**config.mk**
```make
export PLATFORM = asap7
export DESIGN_NAME = maindec_mc
export DESIGN_NICKNAME = d
export VERILOG_FILES = /design/src/rtl/maindec_mc.sv
export SDC_FILE = /design/constraint.sdc
export NUM_CORES = 1
export LEC_CHECK = 0
export BUFFER_PORTS_ARGS = -buffer_cell BUFx3_ASAP7_75t_R
export CAP_MARGIN = 25
export CORE_ASPECT_RATIO = 1.5
export CORE_MARGIN = 1.5
export CORE_UTILIZATION = 56
export CORNER = WC
export DETAILED_ROUTE_END_ITERATION = 12
export GPL_TIMING_DRIVEN = 0
export PLACE_DENSITY = 0.81
export SYNTH_ARGS = -nofsm -noshare
export SYNTH_HDL_FRONTEND = slang
export SYNTH_SLANG_ARGS = --single-unit
```
**constraint.sdc**
```tcl
# times in ps, capacitances in fF
create_clock -name clk -period 520 [get_ports clk]
set_input_delay 52 -clock clk [delete_from_list [all_inputs] [get_ports clk]]
set_output_delay 52 -clock clk [all_outputs]
set_load 5 [all_outputs]
```
**src/rtl/maindec_mc.sv**
```systemverilog
`default_nettype none
// +----------------------------------------------------------------------------+
// | Module   : maindec_mc                                                      |
// | Purpose  : LEGv8 multicycle main control: static decode plus a             |
// |            FETCH/DECODE/EXEC/MEM/WB sequencer with memory handshakes,      |
// |            wait-state timeout and illegal-opcode trap.                     |
// | Option   : MAINDEC_CBNZ_B_EN enables the CBNZ and B instruction classes.   |
// | Revision : 1.0 - initial release                                           |
// +----------------------------------------------------------------------------+
module maindec_mc #(
  parameter int OP_W        = 11,
  parameter int MEM_TIMEOUT = 16,
  parameter int CNT_W       = 5
) (
  input  logic            clk,
  input  logic            reset,
  input  logic            run,
  input  logic [OP_W-1:0] Op,
  input  logic            imem_ack,
  input  logic            dmem_ack,
  output logic            imem_req,
  output logic            IRWrite,
  output logic            PCWrite,
  output logic            Reg2Loc,
  output logic            ALUSrc,
  output logic            MemtoReg,
  output logic [1:0]      ALUOp,
  output logic            RegWrite,
  output logic            MemRead,
  output logic            MemWrite,
  output logic            Branch,
  output logic            BranchNZ,
  output logic            UncondBranch,
  output logic            Trap,
  output logic [1:0]      TrapCause
);

  localparam logic [2:0] c_idle   = 3'd0;
  localparam logic [2:0] c_fetch  = 3'd1;
  localparam logic [2:0] c_decode = 3'd2;
  localparam logic [2:0] c_exec   = 3'd3;
  localparam logic [2:0] c_mem    = 3'd4;
  localparam logic [2:0] c_wb     = 3'd5;
  localparam logic [2:0] c_trap   = 3'd6;

  localparam logic [2:0] c_cls_none  = 3'd0;
  localparam logic [2:0] c_cls_ldur  = 3'd1;
  localparam logic [2:0] c_cls_stur  = 3'd2;
  localparam logic [2:0] c_cls_cbz   = 3'd3;
  localparam logic [2:0] c_cls_rtype = 3'd4;
  localparam logic [2:0] c_cls_imm   = 3'd5;
`ifdef MAINDEC_CBNZ_B_EN
  localparam logic [2:0] c_cls_cbnz  = 3'd6;
  localparam logic [2:0] c_cls_b     = 3'd7;
`endif

  localparam logic [1:0] c_cause_none    = 2'b00;
  localparam logic [1:0] c_cause_illegal = 2'b01;
  localparam logic [1:0] c_cause_timeout = 2'b10;

  localparam bit               c_tmo_en   = (MEM_TIMEOUT > 0);
  localparam logic [CNT_W-1:0] c_cnt_last = CNT_W'((MEM_TIMEOUT > 0) ? MEM_TIMEOUT - 1 : 0);
  localparam logic [CNT_W-1:0] c_cnt_max  = '1;

  function automatic logic [2:0] classify(input logic [10:0] op);
    logic [2:0] cls;
    cls = c_cls_none;
    casez (op)
      11'b11111000010: cls = c_cls_ldur;
      11'b11111000000: cls = c_cls_stur;
      11'b10110100???: cls = c_cls_cbz;
      11'b10001011000,
      11'b11001011000,
      11'b10001010000,
      11'b10101010000: cls = c_cls_rtype;
      11'b1001000100?,
      11'b1101000100?,
      11'b1001001000?,
      11'b1011001000?,
      11'b110100101??: cls = c_cls_imm;
`ifdef MAINDEC_CBNZ_B_EN
      11'b10110101???: cls = c_cls_cbnz;
      11'b000101?????: cls = c_cls_b;
`endif
      default:         cls = c_cls_none;
    endcase
    return cls;
  endfunction

  logic [2:0]       r_state;
  logic [2:0]       w_nxt;
  logic [1:0]       r_cause;
  logic [1:0]       w_cause_nxt;
  logic [CNT_W-1:0] r_cnt;
  logic [OP_W-1:0]  r_op_q;
  logic [2:0]       w_cls;
  logic             w_active;
  logic             w_tmo;
  logic             w_wait;
  logic [2:0]       w_boundary;

  // Op is only valid during DECODE; afterwards the latched copy drives decode.
  assign w_cls      = (r_state == c_decode) ? classify(Op[OP_W-1 -: 11])
                                            : classify(r_op_q[OP_W-1 -: 11]);
  assign w_active   = (r_state == c_decode) || (r_state == c_exec) ||
                      (r_state == c_mem)    || (r_state == c_wb);
  assign w_tmo      = c_tmo_en && (r_cnt == c_cnt_last);
  assign w_wait     = ((r_state == c_fetch) && !imem_ack) ||
                      ((r_state == c_mem)   && !dmem_ack);
  assign w_boundary = run ? c_fetch : c_idle;

  always_comb begin
    w_nxt       = r_state;
    w_cause_nxt = r_cause;
    case (r_state)
      c_idle:   w_nxt = run ? c_fetch : c_idle;
      c_fetch: begin
        if (imem_ack) begin
          w_nxt = c_decode;
        end else if (w_tmo) begin
          w_nxt       = c_trap;
          w_cause_nxt = c_cause_timeout;
        end
      end
      c_decode: begin
        if (w_cls == c_cls_none) begin
          w_nxt       = c_trap;
          w_cause_nxt = c_cause_illegal;
        end else begin
          w_nxt = c_exec;
        end
      end
      c_exec: begin
        if ((w_cls == c_cls_ldur) || (w_cls == c_cls_stur))
          w_nxt = c_mem;
        else if ((w_cls == c_cls_rtype) || (w_cls == c_cls_imm))
          w_nxt = c_wb;
        else
          w_nxt = w_boundary;
      end
      c_mem: begin
        if (dmem_ack) begin
          w_nxt = (w_cls == c_cls_ldur) ? c_wb : w_boundary;
        end else if (w_tmo) begin
          w_nxt       = c_trap;
          w_cause_nxt = c_cause_timeout;
        end
      end
      c_wb:     w_nxt = w_boundary;
      c_trap:   w_nxt = c_trap;
      default:  w_nxt = c_idle;
    endcase
  end

  always_ff @(posedge clk or posedge reset) begin
    if (reset) begin
      r_state <= c_idle;
      r_cause <= c_cause_none;
      r_cnt   <= '0;
      r_op_q  <= '0;
    end else begin
      r_state <= w_nxt;
      r_cause <= w_cause_nxt;
      if (r_state == c_decode)
        r_op_q <= Op;
      // Counter is zero outside a wait, so entry to FETCH/MEM always starts at 0.
      if (w_wait)
        r_cnt <= (r_cnt == c_cnt_max) ? r_cnt : r_cnt + 1'b1;
      else
        r_cnt <= '0;
    end
  end

  always_comb begin
    Reg2Loc  = 1'b0;
    ALUSrc   = 1'b0;
    MemtoReg = 1'b0;
    ALUOp    = 2'b00;
    if (w_active) begin
      case (w_cls)
        c_cls_ldur:  begin ALUSrc = 1'b1; MemtoReg = 1'b1; end
        c_cls_stur:  begin Reg2Loc = 1'b1; ALUSrc = 1'b1; end
        c_cls_cbz:   begin Reg2Loc = 1'b1; ALUOp = 2'b01; end
        c_cls_rtype: ALUOp = 2'b10;
        c_cls_imm:   begin ALUSrc = 1'b1; ALUOp = 2'b11; end
`ifdef MAINDEC_CBNZ_B_EN
        c_cls_cbnz:  begin Reg2Loc = 1'b1; ALUOp = 2'b01; end
`endif
        default:     ALUOp = 2'b00;
      endcase
    end
  end

  assign imem_req  = (r_state == c_fetch);
  assign IRWrite   = imem_req & imem_ack;
  assign PCWrite   = imem_req & imem_ack;
  assign RegWrite  = (r_state == c_wb);
  assign MemRead   = (r_state == c_mem) && (w_cls == c_cls_ldur);
  assign MemWrite  = (r_state == c_mem) && (w_cls == c_cls_stur);
  assign Branch    = (r_state == c_exec) && (w_cls == c_cls_cbz);
  assign Trap      = (r_state == c_trap);
  assign TrapCause = r_cause;

`ifdef MAINDEC_CBNZ_B_EN
  assign BranchNZ     = (r_state == c_exec) && (w_cls == c_cls_cbnz);
  assign UncondBranch = (r_state == c_exec) && (w_cls == c_cls_b);
`else
  assign BranchNZ     = 1'b0;
  assign UncondBranch = 1'b0;
`endif

endmodule
`default_nettype wire
```
### Word-level counts from Yosys, hierarchy flattened

Index checks and enable logic that the tools add are counted.
Widths: inputs -> output; s select.

| word-level totals | value |
|---|---|
| register bits | 21 |
| word-level logic and storage cells | 98 |
| bits of input ports | 16 |
| output and inout bits | 17 |

| cells by class | value |
|---|---|
| reduce and logical (&&, ||, !) cells | 24 |
| mux-type cells | 27 |
| equality and inequality tests | 41 |
| add/sub/neg operators | 1 |
| bitwise logic cells | 1 |

Operators by type and width:

| kind | number |
|---|---|
| $eq 11x11->1 const B | 12 |
| $eq 10x10->1 const B | 8 |
| $pmux 3 s5 | 2 |
| $mux 3 | 8 |
| $eq 9x9->1 const B | 2 |
| $pmux 3 s6 | 1 |
| $eq 8x8->1 const B | 2 |
| $eq 3x3->1 const B | 5 |
| $eq 3x2->1 const B | 4 |
| $pmux 2 s3 | 2 |
| $mux 2 | 5 |
| $mux 5 | 2 |
| $reduce_or 5->1 | 2 |
| $reduce_or 4->1 | 2 |
| $mux 1 | 7 |
| $eq 3x1->1 const B | 2 |
| $logic_not 3->1 | 2 |
| $logic_or 1x1->1 | 6 |
| $ne 2x2->1 const B | 3 |
| $add 5x1->5 const B | 1 |
| $eq 5x4->1 const B | 1 |
| $eq 5x5->1 const B | 1 |
| $logic_and 1x1->1 | 5 |
| $reduce_and 4->1 | 1 |
| 6 further kinds | 8 |

### Logic depth before layout (Yosys ltp)

Gate-level depths: netlist of the first run.

| logic depth | value |
|---|---|
| word-level depth | 9 |
| mapped depth | 9 |
| depth with buffers taken out | 7 |

### Worst setup path after synthesis of the first run

OpenSTA, ideal clock, no wires.

| path | value |
|---|---|
| path kind | reg2reg |
| start | register r_op_q[3] |
| end | register r_state[0] |
| buffers on the path | 0 |
| clock period less this slack | 492.8 ps |
| arrival | 456.7 ps |
| cell stages (with the launch flop) | 8 |
| slack | 27.2 ps |
| data required time | 483.8 ps |
| path through | DFFASRHQNx1 INVx1 AND5x1 OA211x2 OR3x1 AND2x2 AND3x1 AO221x1 |

| between the ends | value |
|---|---|
| longest elaborated chain between the ends | 9 |

RTL lines:

| item | RTL line | RTL |
|---|---|---|
| from (decl) | 95 | `logic [OP_W-1:0] r_op_q;` |
| from (signal assigned) | 165 | `r_op_q <= Op;` |
| $eq 10x10->1 (tied with other cells) | 68 | `casez (op)` |
| $reduce_or 5->1 or $reduce_or 4->1 (tied branches) | 68 |  |
| $pmux 3 s5 * | 68 |  |
| $mux 3 * | 103 | `assign w_cls = (r_state == c_decode) ? classify(Op[OP_W-1 -: 11])` |
| $eq 3x3->1 | 136 | `else if ((w_cls == c_cls_rtype) \|\| (w_cls == c_cls_imm))` |
| $logic_or 1x1->1 | 136 |  |
| $mux 3 | 136 |  |
| $mux 3 | 134 | `if ((w_cls == c_cls_ldur) \|\| (w_cls == c_cls_stur))` |
| $pmux 3 s6 * | 115 | `case (r_state)` |
| via w_nxt[0] | 91 | `logic [2:0] w_nxt;` |
| to (signal assigned) | 157 | `r_state <= c_idle;` |
| to (signal assigned) | 162 | `r_state <= w_nxt;` |
| to (decl) | 90 | `logic [2:0] r_state;` |

Mark *: on every way through the listed nets, which the timed path passes. The rest lies on a longest branch.
A chain may end at the register's enable or synchronous reset.

### Worst setup path in the final report of the first run

| path | value |
|---|---|
| start | register r_op_q[9] |
| end | output port ALUSrc |

| between the ends | value |
|---|---|
| longest elaborated chain between the ends | 8 |

RTL lines:

| item | RTL line | RTL |
|---|---|---|
| $eq 10x10->1 (tied with other cells) | 68 |  |
| $reduce_or 5->1 or $reduce_or 4->1 (tied branches) | 68 |  |
| $pmux 3 s5 * | 68 |  |
| $mux 3 * | 103 |  |
| $eq 3x1->1 (tied with other cells) | 180 | `case (w_cls)` |
| $reduce_or 3->1 (no line) * | n/a |  |
| $mux 1 * | 180 |  |
| $mux 1 * | 179 | `if (w_active) begin` |
| to (decl) | 25 | `output logic ALUSrc,` |

Mark *: on every way between the ends. The rest lies on a longest branch, timed or not.

==> results of run 1 <==
-- worst paths after layout --
| kind | slack, ps | endpoint | cells past startpoint |
|---|---|---|---|
| worst min-delay path | 11 | r_op_q[0] | 2 |
| max in group asynchronous | 420 | r_op_q[0] | 2 |
| worst min register to register | 81 | TrapCause[0] | 1 |
| worst max register to register | 13 | r_state[0] | 10 |
| min in group asynchronous | 45 | r_cnt[0] | 2 |
| worst max-delay path | -37 | ALUSrc | 8 |
-- cells by family (layout without fill, tap and decap cells) --
logic type | Yosys count | after routing | share of synthesized area
other | 2 | 23 | 0.00369
and+or+nand+nor | 90 | 90 | 0.355
DFF | 21 | 21 | 0.336
xor gates and xnor gates | 2 | 2 | 0.0135
buffers and inverters | 38 | 93 | 0.0923
AOI/OAI and AO/OA | 43 | 43 | 0.199
-- area by class of cell --
class / instances / share of cell area
multi-input combinational: 135 / 0.435
sequential: 21 / 0.254
timing repair buffer: 51 / 0.145
tap: 58 / 0.0540
inverter: 27 / 0.0401
tie: 23 / 0.0321
buffer: 11 / 0.0307
clock buffer: 4 / 0.00932
-- placed cells by master (no fill, tap or decap), types with 2 or more instances in the layout --
cell         count
AOI21x1          5
AND5x1           5
BUFx6f           7
AND4x1           9
OR4x1            8
DFFASRHQNx1     21
XOR2x2           2
OAI21x1          3
OR3x1           15
OR5x1            3
OA21x2          17
AO221x1          4
AND3x1          13
NOR2x1           5
OA211x2          2
INVx1           24
INVx2            2
TIEHIx1         21
BUFx3           32
AND2x2           9
BUFx2           27
TIELOx1          2
AO21x1           8
NAND2x1         18
-- stage by stage --
stage	power, mW	utilization	cells	hold slack [ps]	area, µm²
after floorplan	0.186	-	217	66.8	24.6
after global placement	0.209	0.696	304	82.6	28.9
after detailed placement	0.210	0.696	304	83.3	28.9
after CTS	0.243	0.741	326	9.86	30.7
after global routing	0.259	0.755	330	6.87	31.3
final	0.250	0.755	330	10.9	31.3
-- registers in the layout, summed over array words and instances, names as in the netlist --
name and count:
r_op_q 11, TrapCause 2, r_cnt 5, r_state 3
-- metal layers --
layer | GRT usage | wire [µm] | part of all wire | up-vias
M5 | 0.0247 | 19 | 0.036 | 0
M6 | 0 | 0 | 0 | 0
M1 | - | - | - | 822
M2 | 0.121 | 157 | 0.30 | 1100
M3 | 0.173 | 316 | 0.60 | 93
M7 | 0 | 0 | 0 | -
M4 | 0.0150 | 36 | 0.068 | 27
-- repair_timing --
action                     CTS  global route
gates resized for setup      8             7
setup endpoints to repair    7             9
pin swaps                    9             7
setup buffers               18             4
-- power by group through the flow --
stage                     combinational (mW)  clock, mW  sequential, mW
final                                  0.165     0.0170          0.0681
after global routing                   0.172     0.0183          0.0689
after CTS                              0.158     0.0170          0.0679
after detailed placement               0.139          0          0.0708
after global placement                 0.138          0          0.0706
after floorplan                        0.117          0          0.0685
==> results.yml, run 1 <==
clock_tree:
  root_buffer: "BUFx2"
  clock_latency_ps: 69
  cts_inserted_buffers: 3
  cts_sinks: 21
  cts_tree: "done"
  path_clk_slew_ps: 54
  cts_max_level: 1
  clockBufferDepth: 2
  cts_hold_buf: 0
sta:
  worst_pin_slew_ps: 276
  period_minus_slack_ps: 557
  rsz0062_at_grt: "true"
  relSlewSlack: 0.138
  hold_viol_final: 0
  period_share: 1.07
  setup_viol: 7
  clock_skew_ps: 6.14
  layout_setup_ws_ps: -36.5
  fmax_ghz: 1.80
  slew_viol_final: 0
  fin_tns_setup_ps: -215
synthesis:
  synth_flop_cell: "DFFASRHQNx1"
  synth_cell_type_count: 31
  yosys.cell_count.top_type: "INVx1"
  syn_area_um2: 23.7
  async_reset_ff_frac: 1.00
  synth-seq-cells: 21
  yosysWarnings: 1
  synth.yosys.seq_area_share: 0.336
  ys_top_cells_by_count: "INVx1, DFFASRHQNx1, NAND2x1, OA21x2, OR3x1"
  avgSynthCellArea_um2: 0.121
  synth_area_leaders: "DFFASRHQNx1, OA21x2, NAND2x1, OR3x1, AND3x1"
  synth_top_cell_area_share: 0.336
  postSynthCellCount: 196
  synth_area_leader_cell: "DFFASRHQNx1"
layout:
  fill_cells: 222
  layout-drive-gt1-share: 0.382
  finalNetCount: 289
  multi_input_area_um2: 13.6
  area_delta_synth_final_pct: 32.0
  seq_area_um2: 7.96
  num_antenna_cells: 0
grt:
  grt-ovfl-total: 0
  grt_pass1_wl_um: 849
  grt_use_total: 0.0703
  grt_max_degree: 22
  grt_pass1_vias: 1966
pwr:
  p_sw_frac: 0.417
  p_leak_nw: 373
  p_sw_uw: 104
  powerDensity_nw_per_um2: 7980
  combPwrFrac: 0.660
  seq_power_share: 0.272
  p_clk_frac: 0.068
  ir_worst_vdd_uv: 3580
  power.internal_uw: 145
routing:
  first_iter_violations: 76
  postRouteAntennaNets: 0
  wire_per_inst_um: 1.61
  routed_wl_um: 530
  firstDrtPassIters: 4
  num_vias: 2042
  via_per_inst: 6.19
  drc: 0
critical_path:
  cpLargestDelayFamily: "compound AO/OA/AOI/OAI gates"
  worstReg2RegStart: "r_state[2]"
  critPathBufInv: 2
  critPathMaxFanout: 6
  end_kind: "primary output"
  startpoint: "r_op_q[9]"
  slowest_stage: "DFFASRHQNx1"
  required_ps: 468
  critPathLaunchType: "flop"
  critical-path-max-stage-delay_ps: 125
  critPathKind: "flop to primary output"
  crit_chain: "BUFx3, NAND2x2, OR3x1, OA21x2, AOI22x1, OA21x2, OA21x2, BUFx6f"
  cpMostUsedCell: "OA21x2"
  arrival_ps: 505
min_path:
  min_from: "Op[0]"
  hp-class: "primary input to flop"
floorplan:
  die_x_um: 8.31
  core.rowCount: 29
  design.core.area_um2: 41.4
  die_h_um: 11.0
  dieArea_um2: 91.2
  ioPinCount: 33
  start_util: 0.572
placed_design:
  dpl.hpwl_um: 419
  place.port_buffers: 29
  gp_congestion: 0.580
  pre_cts_slack_ps: 7.38
job:
  max_cap_violations: 0
outcome:
  violations: "setup timing"
  status: "finished with violations"
(Power assumes the default switching activity.)
==> inputs of run 2 (changes only) <==
- PLACE_DENSITY: 0.81 -> 0.9
==> run 2 against run 1 <==
The run still ends with setup timing unresolved. Via count up 4.3%. Largest power group unchanged. Maximum frequency barely moved. Critical path type unchanged. Non-clock buffer count shrank 2. Worst setup slack better by 0.34 ps. Sequential share of layout area shrank 0.11 points.
==> results.yml, run 2 (synthesized netlist as in run 1, its figures left out) <==
floorplan:
  ioPinCount: 33
  core.rowCount: 29
  die_h_um: 11.0
  design.core.area_um2: 41.4
  start_util: 0.572
  die_x_um: 8.31
  dieArea_um2: 91.2
grt:
  grt_use_total: 0.0718
  grt_max_degree: 22
  grt-ovfl-total: 0
  grt_pass1_wl_um: 873
  grt_pass1_vias: 1993
critical_path:
  reg2reg_slack_ps: 17
  crit_chain: "BUFx6f, AND4x1, AO21x1, OA211x2, OR3x1, AND2x4, AND3x4, BUFx6f"
  rr_worst_depth: 10
  critical-path-max-stage-delay_ps: 103
  critPathKind: "flop to primary output"
  required_ps: 468
  cpLargestDelayFamily: "simple AND/OR/NAND/NOR gates"
  end_kind: "primary output"
  critPathLaunchType: "flop"
  critPathMaxFanout: 6
  cpMostUsedCell: "BUFx6f"
  startpoint: "r_op_q[9]"
  slowest_stage: "DFFASRHQNx1"
  timing.rr.end: "r_state[0]"
  crit_path_end: "MemRead"
  cp.depth: 8
  critPathBufInv: 2
  arrival_ps: 504
  worstReg2RegStart: "r_state[2]"
routing:
  wl_m4_um: 42
  num_vias: 2129
  routed_wl_um: 552
  wire_per_inst_um: 1.68
  firstDrtPassIters: 2
  first_iter_violations: 50
  wl_m3_um: 325
  postRouteAntennaNets: 0
  drc: 0
  top_layer: "M5"
  via_per_inst: 6.49
  drt-m2-wl_um: 173
clock_tree:
  cts_inserted_buffers: 3
  clock_latency_ps: 72
  cts_max_level: 1
  cts_hold_buf: 0
  cts_tree: "done"
  cts_sinks: 21
  clockBufferDepth: 2
  root_buffer: "BUFx2"
  path_clk_slew_ps: 57
sta:
  clock_skew_ps: 6.40
  layout_setup_ws_ps: -36.2
  slew_viol_final: 0
  period_minus_slack_ps: 556
  setup_viol: 6
  rsz0062_at_grt: "true"
  fmax_ghz: 1.80
  period_share: 1.07
  finalHoldWorstSlack_ps: 6.79
  hold_viol_final: 0
  worst_pin_slew_ps: 271
  relSlewSlack: 0.152
layout:
  num_antenna_cells: 0
  layout_common_cells: "BUFx3, BUFx2, INVx1, DFFASRHQNx1, TIEHIx1"
  fin_util: 0.759
  final_common_cell: "BUFx3"
  top_register: "r_op_q"
  area_delta_synth_final_pct: 32.6
  layout-drive-gt1-share: 0.385
  finalNetCount: 287
  largest_register_ffs: 11
  reg.largest.list: "r_op_q x11, r_cnt x5, r_state x3"
pwr:
  powerDensity_nw_per_um2: 8130
  ir_worst_vdd_uv: 3970
  p_leak_nw: 373
  power_uw: 256
outcome:
  status: "finished with violations"
  violations: "setup timing"
placed_design:
  gp_congestion: 0.592
  dpl.hpwl_um: 410
  place.port_buffers: 29
min_path:
  hp-class: "primary input to flop"
job:
  max_cap_violations: 0
run 2: metrics by stage:
| stage | instance area (µm²) | setup WS (ps) | instances | TNS (ps) |
|---|---|---|---|---|
| after global placement | 28.9 | 12.5 | 304 | 0 |
| after global routing | 31.4 | -48.8 | 328 | -265 |
| final | 31.4 | -36.2 | 328 | -174 |
| after floorplan | 24.6 | 27.2 | 217 | 0 |
| after CTS | 30.9 | -37.1 | 324 | -183 |
| after detailed placement | 28.9 | 14.4 | 304 | 0 |
run 2: power by group:
group,internal (mW),switching [mW]
logic,0.0877,0.0830
registers,0.0540,0.0128
clock network,0.00611,0.0117
total,0.148,0.108
run 2: layout make-up:
class                   instances  area [µm²]
clock buffers                   4       0.292
fillers                       190        10.0
multi-input cells             135        13.8
inverters                      27        1.25
tie cells                      23        1.01
repair buffers                 50        4.62
well taps                      58        1.69
flip-flops and latches         21        7.96
plain buffers                  10       0.816
run 2: what timing repair did:
| action | in CTS | in global routing |
|---|---|---|
| setup buffers | 16 | 5 |
| endpoints found under the hold margin | 0 | 0 |
| endpoints found under the setup margin | 8 | 8 |
| gates cloned | 0 | 0 |
| gates resized for setup | 12 | 9 |
| pin swaps | 10 | 12 |
run 2: worst min path at each step:
stage | start | end | slack [ps] | cells after the start
after floorplan | Op[0] | r_op_q[0] | 67 | 1
after global placement | TrapCause[0] | TrapCause[0] | 83 | 1
after detailed placement | TrapCause[0] | TrapCause[0] | 83 | 1
after CTS | Op[0] | r_op_q[0] | 10 | 2
after global routing | Op[5] | r_op_q[5] | 4 | 2
final | Op[0] | r_op_q[0] | 7 | 2
run 2: layer usage:
metal | global-route usage | vias to the layer above
M7 | 0 | -
M6 | 0 | 0
M5 | 0.0181 | 0
M4 | 0.0190 | 17
M3 | 0.175 | 143
M2 | 0.128 | 1151
M1 | - | 818
==> inputs of run 3 (changes only) <==
- PLACE_DENSITY: 0.9 -> 0.84
==> run 3 against run 2 <==
The run still ends with setup timing unresolved. Maximum frequency rose by 0.89%. Critical endpoint unchanged. Cell area fell by 0.23%. Sequential share of layout area rose by 0.059 points. Combinational power fell by 4%. Final cell count rose by 0.61%.
==> results.yml, run 3 (synthesized netlist as in run 1, its figures left out) <==
outcome:
  violations: "setup timing"
  status: "finished with violations"
routing:
  routed_wl_um: 526
  drc: 0
  wire_per_inst_um: 1.59
  via_per_inst: 6.36
  firstDrtPassIters: 3
  postRouteAntennaNets: 0
  num_vias: 2099
  first_iter_violations: 56
layout:
  reg.largest.list: "r_op_q x11, r_cnt x5, r_state x3"
  largest_register_ffs: 11
  final_common_cell: "BUFx2"
  fin_util: 0.757
  area_delta_synth_final_pct: 32.3
  fill_cells: 233
  num_antenna_cells: 0
  seq_area_um2: 7.96
  layout_common_cells: "BUFx2, BUFx3, INVx1, DFFASRHQNx1, TIEHIx1"
  layout-drive-gt1-share: 0.382
  top_register: "r_op_q"
  finalNetCount: 289
  final_area_um2: 31.4
  multi_input_area_um2: 13.6
clock_tree:
  cts_hold_buf: 0
  cts_max_level: 1
  cts_tree: "done"
  path_clk_slew_ps: 55
  cts_sinks: 21
  clockBufferDepth: 2
  clock_latency_ps: 70
  root_buffer: "BUFx2"
  cts_inserted_buffers: 3
sta:
  finalHoldWorstSlack_ps: 9.81
  fmax_ghz: 1.81
  clock_skew_ps: 6.55
  slew_viol_final: 0
  fin_tns_setup_ps: -187
  layout_setup_ws_ps: -31.3
  worst_pin_slew_ps: 269
  hold_viol_final: 0
  setup_viol: 7
  relSlewSlack: 0.161
  period_share: 1.06
  period_minus_slack_ps: 551
  rsz0062_at_grt: "true"
pwr:
  p_clk_frac: 0.069
  combPwrFrac: 0.658
  power_uw: 251
  seq_power_share: 0.274
  ir_worst_vdd_uv: 4090
  p_sw_frac: 0.417
  powerDensity_nw_per_um2: 8010
  p_leak_nw: 373
  power.internal_uw: 146
  p_sw_uw: 105
critical_path:
  required_ps: 468
  worstReg2RegStart: "r_state[2]"
  critPathMaxFanout: 4
  arrival_ps: 499
  end_kind: "primary output"
  critical-path-max-stage-delay_ps: 125
  crit_chain: "INVx1, AND5x1, OA211x2, OR3x1, AND2x2, AND3x2, BUFx6f"
  critPathLaunchType: "flop"
  critPathKind: "flop to primary output"
  slowest_stage: "DFFASRHQNx1"
  reg2reg_slack_ps: 13
  rr_worst_depth: 10
  timing.rr.end: "r_state[0]"
placed_design:
  gp_congestion: 0.586
  dpl.hpwl_um: 410
  place.port_buffers: 29
  dpl_cell_area_um2: 28.9
floorplan:
  ioPinCount: 33
  core.rowCount: 29
  dieArea_um2: 91.2
  die_x_um: 8.31
  start_util: 0.572
  design.core.area_um2: 41.4
  die_h_um: 11.0
min_path:
  whs_endpoint: "r_op_q[0]"
  hp-class: "primary input to flop"
  whs_path_depth: 2
  min_from: "Op[0]"
grt:
  grt_pass1_wl_um: 860
  grt_pass1_vias: 1954
  grt_max_degree: 22
  grt_use_total: 0.0698
  grt-ovfl-total: 0
job:
  max_cap_violations: 0
run 3: changes by cell type in the layout (fill, tap and decap cells not counted):
cell,previous run,this run
AND2x2,8,10
AND2x4,2,0
AND3x1,12,13
AND3x4,1,0
BUFx2,27,30
BUFx3,28,27
INVx1,24,25
INVx2,2,1
NAND2x1,18,17
NAND2x2,1,2
OR3x1,14,15
OR3x2,1,0
run 3: how the worst max path moves through the flow:
stage | start | end | slack (ps) | depth (start not counted)
after floorplan | r_op_q[3] | r_state[0] | 27 | 7
after global placement | r_state[0] | r_state[0] | 9 | 8
after detailed placement | r_state[0] | r_state[0] | 12 | 8
after CTS | r_op_q[9] | ALUSrc | -26 | 8
after global routing | r_op_q[3] | MemRead | -48 | 7
final | r_op_q[3] | MemRead | -31 | 7
run 3: per-stage QoR:
stage               std cells  setup WS [ps]
floorplan                 217           27.2
global placement          304           9.49
detailed placement        304           11.9
CTS                       326          -26.5
global route              330          -47.9
finish                    330          -31.3
run 3: power groups by stage:
| stage | Sequential (mW) | Clock, mW | Combinational [mW] |
|---|---|---|---|
| 3_5_place_dp | 0.0706 | 0 | 0.138 |
| 5_1_grt | 0.0700 | 0.0183 | 0.172 |
| 2_1_floorplan | 0.0685 | 0 | 0.117 |
| 4_1_cts | 0.0680 | 0.0172 | 0.160 |
| 3_3_place_gp | 0.0708 | 0 | 0.137 |
| 6_report | 0.0687 | 0.0172 | 0.165 |
run 3: layer usage:
| layer | GRT usage | share of wire | wire (µm) |
|---|---|---|---|
| M3 | 0.165 | 0.57 | 298 |
| M5 | 0.0155 | 0.023 | 12 |
| M7 | 0 | 0 | 0 |
| M6 | 0 | 0 | 0 |
| M4 | 0.0218 | 0.089 | 47 |
| M2 | 0.130 | 0.32 | 168 |
run 3: area by class of cell:
type / count / area share
Tie cell: 23 / 0.0321
Inverter: 27 / 0.0395
Multi-Input combinational cell: 135 / 0.434
Tap cell: 58 / 0.0539
Buffer: 11 / 0.0307
Sequential cell: 21 / 0.254
Clock buffer: 4 / 0.00930
Timing Repair Buffer: 51 / 0.147
run 3: repair_timing:
action,in CTS,in global routing
cloned,0,0
setup endpoints to repair,7,9
pin swaps,14,10
endpoints found under the hold margin,0,0
gates resized for setup,14,3
setup buffers,18,4
run 3: critical path, delay by kind of cell, from the launching register on:
family / cells / cell delay (ps)
AOI/OAI and AO/OA: 1 / 49
DFF: 1 / 125
and+or+nand+nor: 4 / 188
buffers and inverters: 2 / 67
